`config.mk`:
```
export PLATFORM = asap7
export DESIGN_NAME = sync_addsub_accumulator
export DESIGN_NICKNAME = d
export VERILOG_FILES = /design/src/rtl/sync_addsub_accumulator.sv
export SDC_FILE = /design/constraint.sdc
export NUM_CORES = 1
export LEC_CHECK = 0
export BUFFER_PORTS_ARGS = -buffer_cell BUFx2_ASAP7_75t_R
export CORE_AREA = 1 1 8 8.2
export CORNER = WC
export DETAILED_ROUTE_END_ITERATION = 12
export DIE_AREA = 0 0 9 9.2
export HOLD_SLACK_MARGIN = 15.0
export PLACE_DENSITY = 0.71
export SLEW_MARGIN = 0
export SYNTH_ARGS = -nofsm -noshare
export SYNTH_HDL_FRONTEND = slang
export SYNTH_SLANG_ARGS = --single-unit
export TNS_END_PERCENT = 10
```
`constraint.sdc`:
```
# times in ps, capacitances in fF
create_clock -name clk -period 1613 [get_ports clk]
set_clock_uncertainty 5 [all_clocks]
set_input_delay 161.3 -clock clk [delete_from_list [all_inputs] [get_ports clk]]
set_output_delay 161.3 -clock clk [all_outputs]
set_load 2 [all_outputs]
```
`src/rtl/sync_addsub_accumulator.sv`:
```
// Pipelined signed add/subtract accumulator with sticky overflow and a saturating sample counter.
// Optional macro SATURATE_EN: clamp acc on signed overflow instead of wrapping.
module sync_addsub_accumulator #(
  parameter int WIDTH     = 8,
  parameter int CNT_WIDTH = 4
) (
  input  logic                 clk,
  input  logic                 reset,
  input  logic                 in_valid,
  input  logic                 sub,
  input  logic [WIDTH-1:0]     a,
  input  logic                 clear,
  output logic [WIDTH-1:0]     acc,
  output logic                 out_valid,
  output logic                 ovf_now,
  output logic                 ovf_stky,
  output logic [CNT_WIDTH-1:0] count
);

  // Handshake: in_valid qualifies a/sub for exactly the cycle it is high;
  // there is no ready, every valid sample is accepted unless clear is high.
  // out_valid pulses for one cycle after each edge that updated acc.

  logic [WIDTH-1:0] a_r;
  logic             sub_r;
  logic             v1;

  logic [WIDTH-1:0] operand;
  logic [WIDTH:0]   sum;
  logic             ovf;
  logic [WIDTH-1:0] next_acc;

  always_ff @(posedge clk or posedge reset) begin
    if (reset) begin
      a_r   <= '0;
      sub_r <= 1'b0;
      v1    <= 1'b0;
    end else begin
      a_r   <= a;
      sub_r <= sub;
      v1    <= in_valid & ~clear;
    end
  end

  // Sign-extended WIDTH+1 sum; subtract is acc + ~a_r + 1, which is exact
  // even for the most-negative operand, so the top two bits differing
  // is precisely signed overflow.
  always_comb begin
    operand  = sub_r ? ~a_r : a_r;
    sum      = {acc[WIDTH-1], acc} + {operand[WIDTH-1], operand}
               + {{WIDTH{1'b0}}, sub_r};
    ovf      = sum[WIDTH] ^ sum[WIDTH-1];
    next_acc = sum[WIDTH-1:0];
`ifdef SATURATE_EN
    // Overflow direction follows the sign of the old total.
    if (ovf) begin
      next_acc = acc[WIDTH-1] ? {1'b1, {(WIDTH-1){1'b0}}}
                              : {1'b0, {(WIDTH-1){1'b1}}};
    end
`endif
  end

  always_ff @(posedge clk or posedge reset) begin
    if (reset) begin
      acc       <= '0;
      out_valid <= 1'b0;
      ovf_now   <= 1'b0;
      ovf_stky  <= 1'b0;
      count     <= '0;
    end else if (clear) begin
      acc       <= '0;
      out_valid <= 1'b0;
      ovf_now   <= 1'b0;
      ovf_stky  <= 1'b0;
      count     <= '0;
    end else if (v1) begin
      acc       <= next_acc;
      out_valid <= 1'b1;
      ovf_now   <= ovf;
      ovf_stky  <= ovf_stky | ovf;
      if (count != {CNT_WIDTH{1'b1}}) count <= count + 1'b1;
    end else begin
      out_valid <= 1'b0;
      ovf_now   <= 1'b0;
    end
  end

endmodule

```
==> results of run 1 <==
## worst paths after layout
kind                       startpoint       end  slack (ps)  depth (start not counted)
setup / recovery                sub_r  ovf_stky         854                         12
hold / removal                   a[0]    a_r[0]          69                          1
setup reg to reg                sub_r  ovf_stky         854                         12
hold reg to reg              count[3]  count[3]          93                          1
max in group asynchronous       reset    a_r[3]        1425                          3
min in group asynchronous       reset   ovf_now         134                          3
## metrics by stage
| stage | cell area (um^2) | hold slack, ps |
|---|---|---|
| after floorplan | 24.4 | 88.1 |
| after global placement | 26.8 | 92.9 |
| after detailed placement | 26.8 | 93.6 |
| after CTS | 27.3 | 67.4 |
| after global routing | 27.3 | 61.0 |
| final | 27.3 | 68.8 |
## metal layers
layer / up-vias / share of wire
M1: 586 / -
M2: 822 / 0.33
M3: 76 / 0.54
M4: 19 / 0.092
M5: 0 / 0.038
M6: 0 / 0
M7: - / 0
## flip-flops by register name, summed over array words and instances (netlist names)
name,cells
acc,8
ovf_now,1
ovf_stky,1
count,4
v1,1
out_valid,1
a_r,8
sub_r,1
## power by group
part	switching [mW]	total, mW	internal (mW)
clock network	0.00426	0.00782	0.00355
registers	0.00148	0.0125	0.0109
logic	0.00478	0.0106	0.00561
total	0.0105	0.0309	0.0201
## final cells by class
type,instances,share of cell area
Timing Repair Buffer,28,0.0749
Tap cell,52,0.0556
Multi-Input combinational cell,99,0.430
Tie cell,25,0.0401
Sequential cell,25,0.348
Inverter,22,0.0358
Clock buffer,4,0.0155
## placed cells by master (no fill, tap or decap), types with 2 or more instances in the layout
cell type,netlist,routed
FAx1,2,2
AOI21x1,3,3
NAND2x1,8,8
AO21x1,8,8
TIEHIx1,1,25
OAI21x1,5,5
BUFx2,10,31
XOR2x2,2,2
NOR3x1,2,2
OA211x2,8,8
OR4x1,4,4
INVx1,21,21
DFFASRHQNx1,25,25
AO211x2,2,2
XNOR2x2,12,12
OA21x2,8,8
AO221x1,2,2
OR3x1,5,5
NOR2x1,7,7
AND3x1,7,7
AND2x2,5,5
## cell families after synthesis
logic type | Yosys count | share of synthesized area
AND/OR/NAND/NOR | 41 | 0.166
AO/OA/AOI/OAI | 40 | 0.209
buffers and inverters | 35 | 0.0894
flip-flops | 25 | 0.406
XOR/XNOR | 15 | 0.104
adder cells (fa/ha/maj) | 3 | 0.0231
other | 1 | 0.00188
==> flow_summary.json, run 1 <==
{
  "wl_m4_um": 34,
  "place.gp.congestion": 0.537,
  "final_nets": 219,
  "fill_cells": 273,
  "final_core_util": 0.557,
  "path_clk_slew_ps": 65,
  "synthCells": 160,
  "cpMostUsedCell": "AO21x1",
  "max_clock_freq_mhz": 1320,
  "critPathSlowestCell": "DFFASRHQNx1",
  "grt_util_m2": 0.111,
  "m3_usage": 0.126,
  "cap_violations": 0,
  "syn2layout_area_growth_pct": 16.8,
  "drt_iter0_markers": 43,
  "yosys-top-cells-count": "25 x DFFASRHQNx1, 21 x INVx1, 12 x XNOR2x2, 10 x BUFx2",
  "required_ps": 1664,
  "post-cts-setup-buffer-count": 0,
  "path_class": "flip-flop to flip-flop",
  "ant_nets": 0,
  "vias": 1503,
  "ys_ff_latch": 25,
  "io_pins": 28,
  "preCtsSetupSlack_ps": 858,
  "endpoint_kind": "flip-flop",
  "cellPowerDensity_nw_per_um2": 1130,
  "timing.final.crit_period_ps": 759,
  "worst-path-buf-inv": 2,
  "hpwl_um": 293,
  "synth-warning-count": 1,
  "synth_ff_type": "DFFASRHQNx1",
  "drc": 0,
  "dieArea_um2": 82.8,
  "insertedDiodeCount": 0,
  "synth_top_area_frac": 0.406,
  "clk_latency_ps": 75,
  "crit_chain": "INVx1 -> OR3x1 -> AO21x1 -> AO221x2 -> AO21x1 -> OA21x2 -> AOI211x1 -> FAx1 -> XNOR2x2 -> NAND2x1 -> INVx1 -> AO21x1",
  "multi_input_area_um2": 11.7,
  "m4_usage": 0.0224,
  "yosysTopAreaCell": "DFFASRHQNx1",
  "drt_pass1_iterations": 4,
  "grt_setup_unrepaired": "no",
  "max_stage_delay_ps": 183,
  "cts_resized": 0,
  "finalSetupViolations": 0,
  "clock-root-buffer": "BUFx2",
  "syn_area_um2": 23.3,
  "grt_pass1_wl_um": 618,
  "wire_per_inst_um": 1.45,
  "dp.cells": 251,
  "relSlewSlack": 0.297,
  "cts_buffer_depth": 2,
  "power_uw": 30.9,
  "core_um2": 48.9,
  "die_h_um": 9.20,
  "regArea_um2": 9.48,
  "startpoint_type": "flip-flop",
  "cts.sinks": 25,
  "hold_violations": 0,
  "wl_m3_um": 199,
  "cts_made_buffers": 3,
  "wl_m2_um": 123,
  "tns_ps": 0,
  "ir_worst_vdd_v": 0.000306,
  "synth_most_common_cell": "DFFASRHQNx1",
  "setup_slack_ps": 854,
  "p_leak_nw": 246,
  "grt.busiest_layer": "M3",
  "finalCritPeriodShare": 0.471,
  "cts_tree": "built",
  "gr-total-overflow": 0,
  "finalNonFillerCells": 255,
  "worst_pin_slew_ps": 225,
  "status": "complete, no violations",
  "drive_above_1_share": 0.374,
  "h-tree-depth": 1,
  "synthTopCellsByArea": "DFFASRHQNx1 41%, XNOR2x2 8.3%, OA211x2 4.0%",
  "cts-hold-fix-buffers": 0,
  "drt-total-wl_um": 370,
  "rows": 26,
  "grt_usage": 0.0578,
  "synth_async_sr_flop_share": 1.00,
  "die_w_um": 9,
  "ys_seq_area_frac": 0.406,
  "start_util": 0.477,
  "critical_path.top_delay_family": "compound AO/OA/AOI/OAI gates",
  "viasPerCell": 5.89,
  "synth_area_per_cell_um2": 0.146,
  "grt_max_degree": 26,
  "grt_pass1_vias": 1419,
  "crit_fanout": 13,
  "io_buffers": 27,
  "crit_arrival_ps": 810,
  "finalMaxSlewViolations": 0,
  "worst_hold_path_type": "input port to flip-flop",
  "yosysUniqueCellTypes": 33
}
Note: power is estimated with default switching activity, not from simulation.
==> inputs of run 2 (changes only) <==
==> constraint.sdc (replaced) <==
# times in ps, capacitances in fF
create_clock -name clk -period 750 [get_ports clk]
set_clock_uncertainty 5 [all_clocks]
set_input_delay 75 -clock clk [delete_from_list [all_inputs] [get_ports clk]]
set_output_delay 75 -clock clk [all_outputs]
set_load 2 [all_outputs]
==> run 2 against run 1 <==
Sequential power rose by 110%. Clock-buffer cell count unchanged. Global-route usage grew 0.43 points. Routed wire length is 6.8% higher. Core utilization increased by 3.0 points. Non-clock buffer count grew 22. Clock power increased by 71%. Combinational power rose by 130%. Via count increased by 8.8%. Setup slack worse by 810 ps. Critical path type unchanged. Largest cell class unchanged.
==> flow_summary.json, run 2 (synthesis gave the netlist of run 1 again) <==
{
  "status": "complete, no violations",
  "grt_pass1_vias": 1642,
  "regArea_um2": 9.48,
  "start_util": 0.477,
  "grt_setup_unrepaired": "no",
  "insertedDiodeCount": 0,
  "path_clk_slew_ps": 66,
  "worst_pin_slew_ps": 163,
  "drt-total-wl_um": 395,
  "multi_input_area_um2": 11.7,
  "drc": 0,
  "cap_violations": 0,
  "finalNonFillerCells": 277,
  "worst-path-buf-inv": 2,
  "cts_resized": 0,
  "final_cell_mix": "54 x BUFx2, 25 x DFFASRHQNx1, 25 x TIEHIx1, 21 x INVx1, 12 x XNOR2x2",
  "grt_max_degree": 26,
  "wire_per_inst_um": 1.43,
  "die_w_um": 9,
  "drt_iter0_markers": 37,
  "hold_slack_ps": 30.6,
  "syn2layout_area_growth_pct": 23.1,
  "required_ps": 800,
  "drive_above_1_share": 0.436,
  "hold_violations": 0,
  "vias": 1635,
  "h-tree-depth": 1,
  "drt_pass1_iterations": 4,
  "cpMostUsedCell": "AO21x1",
  "crit_chain": "INVx1 -> OR3x1 -> AO21x1 -> AO221x2 -> AO21x1 -> OA21x2 -> AOI211x1 -> FAx1 -> XNOR2x2 -> NAND2x1 -> INVx1 -> AO21x1",
  "critPathSlowestCell": "DFFASRHQNx1",
  "io_pins": 28,
  "dieArea_um2": 82.8,
  "hpwl_um": 295,
  "ir_worst_vdd_v": 0.000618,
  "io_buffers": 27,
  "core_um2": 48.9,
  "place.gp.congestion": 0.544,
  "m3_usage": 0.138,
  "grt_pass1_wl_um": 668,
  "tns_ps": 0,
  "gr-total-overflow": 0,
  "startpoint_type": "flip-flop",
  "rows": 26,
  "power_uw": 64.1,
  "m4_usage": 0.0204,
  "grt.busiest_layer": "M3",
  "p_leak_nw": 264,
  "endpoint_kind": "flip-flop",
  "crit_fanout": 7,
  "grt_util_m2": 0.118,
  "final_nets": 241,
  "path_class": "flip-flop to flip-flop",
  "dp.cells": 253,
  "timing.final.crit_period_ps": 701,
  "cts_made_buffers": 3,
  "cts_buffer_depth": 2,
  "clock-root-buffer": "BUFx2",
  "cts_tree": "built",
  "viasPerCell": 5.90,
  "critical_path.top_delay_family": "compound AO/OA/AOI/OAI gates",
  "cellPowerDensity_nw_per_um2": 2230,
  "max_stage_delay_ps": 142,
  "finalSetupViolations": 0,
  "cts.sinks": 25,
  "relSlewSlack": 0.491,
  "fill_cells": 247,
  "crit_arrival_ps": 752,
  "die_h_um": 9.20,
  "finalCritPeriodShare": 0.935,
  "finalMaxSlewViolations": 0,
  "ant_nets": 0,
  "top_regs": "a_r x8, acc x8, count x4",
  "grt_usage": 0.0621,
  "final_common_cell": "BUFx2",
  "worst_hold_path_type": "input port to flip-flop",
  "clk_latency_ps": 75,
  "max_clock_freq_mhz": 1430
}
## run 2: final cells by class
type	instances	area share
well taps	52	0.0528
flip-flops and latches	25	0.330
inverters	22	0.0340
multi-input cells	99	0.408
repair buffers	50	0.127
tie cells	25	0.0381
clock buffers	4	0.0102
## run 2: timing repair
| action | 4_1_cts | 5_1_grt |
|---|---|---|
| setup buffers | 0 | 0 |
| endpoints found under the hold margin | 11 | 0 |
| hold buffers | 20 | 0 |
## run 2: power breakdown
group / leakage (nW) / switching [mW] / internal, mW
clock network: 3.77 / 0.00918 / 0.00425
registers: 53.9 / 0.00265 / 0.0235
logic: 206 / 0.0112 / 0.0131
## run 2: worst reg2reg max path: cells and delay by family (launching register included)
| kind | cells | stage delay (ps) |
|---|---|---|
| compound gates | 6 | 235 |
| xor+xnor | 1 | 59 |
| fa+ha+maj | 1 | 104 |
| buf+inv | 2 | 72 |
| flops | 1 | 142 |
| simple gates | 2 | 67 |
## run 2: layer usage
layer	vias up	wire length (um)	share of wire
M1	629	-	-
M2	920	131	0.33
M3	68	214	0.54
M4	18	32	0.081
M5	0	16	0.041
M6	0	0	0
M7	-	0	0
## run 2: path summary, 6_finish.rpt
check	startpoint	to	slack (ps)	cells after the start
max reg2reg	sub_r	ovf_stky	49	12
max	sub_r	ovf_stky	49	12
min reg2reg	ovf_stky	ovf_stky	95	2
min in group asynchronous	reset	acc[5]	48	3
max in group asynchronous	reset	sub_r	648	3
min	clear	count[3]	31	3
## run 2: per-stage QoR
stage          instance area (um^2)  setup slack (ps)  utilization
2_1_floorplan                  24.4               105            -
3_3_place_gp                   27.0              67.6        0.552
3_5_place_dp                   27.0              50.2        0.552
4_1_cts                        28.7              48.7        0.587
5_1_grt                        28.7              28.7        0.587
6_report                       28.7              48.8        0.587
==> inputs of run 3 (changes only) <==
--- a/config.mk
+++ b/config.mk
@@ -6,12 +6,12 @@
 export NUM_CORES = 1
 export LEC_CHECK = 0
 export BUFFER_PORTS_ARGS = -buffer_cell BUFx2_ASAP7_75t_R
-export CORE_AREA = 1 1 8 8.2
+export CORE_AREA = 1 1 10.1 6.7
 export CORNER = WC
 export DETAILED_ROUTE_END_ITERATION = 12
-export DIE_AREA = 0 0 9 9.2
+export DIE_AREA = 0 0 11.1 7.7
 export HOLD_SLACK_MARGIN = 15.0
-export PLACE_DENSITY = 0.71
+export PLACE_DENSITY = 0.7
 export SLEW_MARGIN = 0
 export SYNTH_ARGS = -nofsm -noshare
 export SYNTH_HDL_FRONTEND = slang
==> run 3 against run 2 <==
Sequential share of layout area rose by 0.39 points. Critical path depth fell by 1. Maximum frequency fell by 1.3%. Final area fell by 1.2%. Hold slack got worse by 4.3 ps. Via count fell by 1.0%. Clock-buffer cell count fell by 1. First-iteration DRC count fell by 43%. Critical endpoint unchanged.
==> flow_summary.json, run 3 (synthesis gave the netlist of run 1 again) <==
{
  "status": "complete, no violations",
  "finalSetupViolations": 0,
  "rows": 20,
  "hpwl_um": 312,
  "drc": 0,
  "ir_worst_vdd_v": 0.000874,
  "finalMaxSlewViolations": 0,
  "gr-total-overflow": 0,
  "switchingPower_uw": 24.0,
  "ant_nets": 0,
  "crit_arrival_ps": 760,
  "tns_ps": 0,
  "drt_iter0_markers": 21,
  "final_cell_mix": "53 x BUFx2, 25 x DFFASRHQNx1, 25 x TIEHIx1, 21 x INVx1, 12 x XNOR2x2",
  "viasPerCell": 6.11,
  "worstSetupStartpoint": "sub_r",
  "place_area_um2": 26.6,
  "wl_m4_um": 39,
  "r2r_slack_ps": 40,
  "core_um2": 49.0,
  "wl_m3_um": 198,
  "required_ps": 799,
  "regArea_um2": 9.48,
  "drt-total-wl_um": 417,
  "grt_pass1_vias": 1510,
  "max_clock_freq_mhz": 1410,
  "crit_end": "ovf_stky",
  "start_util": 0.476,
  "cts_buffer_depth": 2,
  "grt_usage": 0.0640,
  "p_int_uw": 40.5,
  "path_clk_slew_ps": 71,
  "cts_made_buffers": 3,
  "reg2reg_depth": 11,
  "insertedDiodeCount": 0,
  "drt_pass1_iterations": 2,
  "hold_violations": 0,
  "h-tree-depth": 1,
  "dieArea_um2": 85.5,
  "worst_pin_slew_ps": 164,
  "cts_resized": 0,
  "io_buffers": 27,
  "p_leak_nw": 264,
  "startpoint_type": "flip-flop",
  "setup_slack_ps": 39.6,
  "clock-root-buffer": "BUFx2",
  "worst_hold_path_type": "input port to flip-flop",
  "endpoint_kind": "flip-flop",
  "wl_m2_um": 167,
  "place.gp.congestion": 0.538,
  "preCtsSetupSlack_ps": 46.5,
  "cap_violations": 0,
  "finalCritPeriodShare": 0.947,
  "clkPwrFrac": 0.211,
  "grt_max_degree": 26,
  "die_h_um": 7.70,
  "p_sw_frac": 0.370,
  "r2r_end": "ovf_stky",
  "top_regs": "a_r x8, acc x8, count x4",
  "drive_above_1_share": 0.436,
  "final_nets": 241,
  "vias": 1618,
  "grt_setup_unrepaired": "no",
  "die_w_um": 11.1,
  "hold_slack_ps": 26.3,
  "multi_input_area_um2": 11.7,
  "relSlewSlack": 0.487,
  "fill_cells": 249,
  "cts.sinks": 25,
  "io_pins": 28,
  "clk_latency_ps": 78,
  "p_seq_frac": 0.405,
  "timing.rr.start": "sub_r",
  "cellPowerDensity_nw_per_um2": 2280,
  "syn2layout_area_growth_pct": 21.7,
  "timing.final.crit_period_ps": 710,
  "final_area_um2": 28.4,
  "wire_per_inst_um": 1.57,
  "path_class": "flip-flop to flip-flop",
  "cts_tree": "built",
  "combPwrFrac": 0.384,
  "crit_fanout": 8,
  "hold_path_depth": 3,
  "worstHoldStart": "clear",
  "grt_pass1_wl_um": 699,
  "final_common_cell": "BUFx2"
}
==> run 3: metal layers <==
| layer | up-vias | global-route usage | share of wire |
|---|---|---|---|
| M3 | 81 | 0.121 | 0.47 |
| M4 | 17 | 0.0261 | 0.094 |
| M1 | 630 | - | - |
| M6 | 0 | 0 | 0 |
| M7 | - | 0 | 0 |
| M2 | 890 | 0.150 | 0.40 |
| M5 | 0 | 0.0163 | 0.029 |
==> run 3: through the flow <==
stage | instances | power, mW | util
floorplan | 184 | 0.0472 | -
global placement | 241 | 0.0499 | 0.543
detailed placement | 241 | 0.0503 | 0.543
CTS | 265 | 0.0650 | 0.579
global route | 265 | 0.0673 | 0.579
finish | 265 | 0.0648 | 0.579
==> run 3: worst min-delay path by stage <==
stage	to	slack, ps
3_3_place_gp	a_r[7]	77
3_5_place_dp	a_r[0]	77
4_1_cts	count[3]	26
6_report	count[3]	26
2_1_floorplan	a_r[0]	51
5_1_grt	a_r[2]	25
==> run 3: critical path, stage by stage (launching register included) <==
cell and delay [ps]:
DFFASRHQNx1 136, BUFx2 70, XNOR2x2 70, AO221x2 69, AO21x1 46, OA21x2 41, AOI211x1 30, FAx1 108
XNOR2x2 60, NAND2x1 13, INVx1 16, AO21x1 24
==> run 3: cell type report <==
class / instances / share of cell area
Clock buffer: 3 / 0.00770
Clock inverter: 1 / 0.00308
Tie cell: 25 / 0.0385
Multi-Input combinational cell: 99 / 0.413
Inverter: 22 / 0.0344
Sequential cell: 25 / 0.334
Timing Repair Buffer: 50 / 0.128
Tap cell: 40 / 0.0411
==> run 3: power groups by stage <==
stage,clock network (mW),registers [mW],logic (mW)
2_1_floorplan,0,0.0257,0.0215
3_3_place_gp,0,0.0268,0.0231
3_5_place_dp,0,0.0269,0.0234
4_1_cts,0.0140,0.0262,0.0248
5_1_grt,0.0148,0.0264,0.0261
6_report,0.0137,0.0262,0.0249
==> run 3: what timing repair did <==
item / in CTS / in global routing
endpoints found under the hold margin: 12 / 0
setup buffers: 0 / 0
hold buffers: 20 / 0
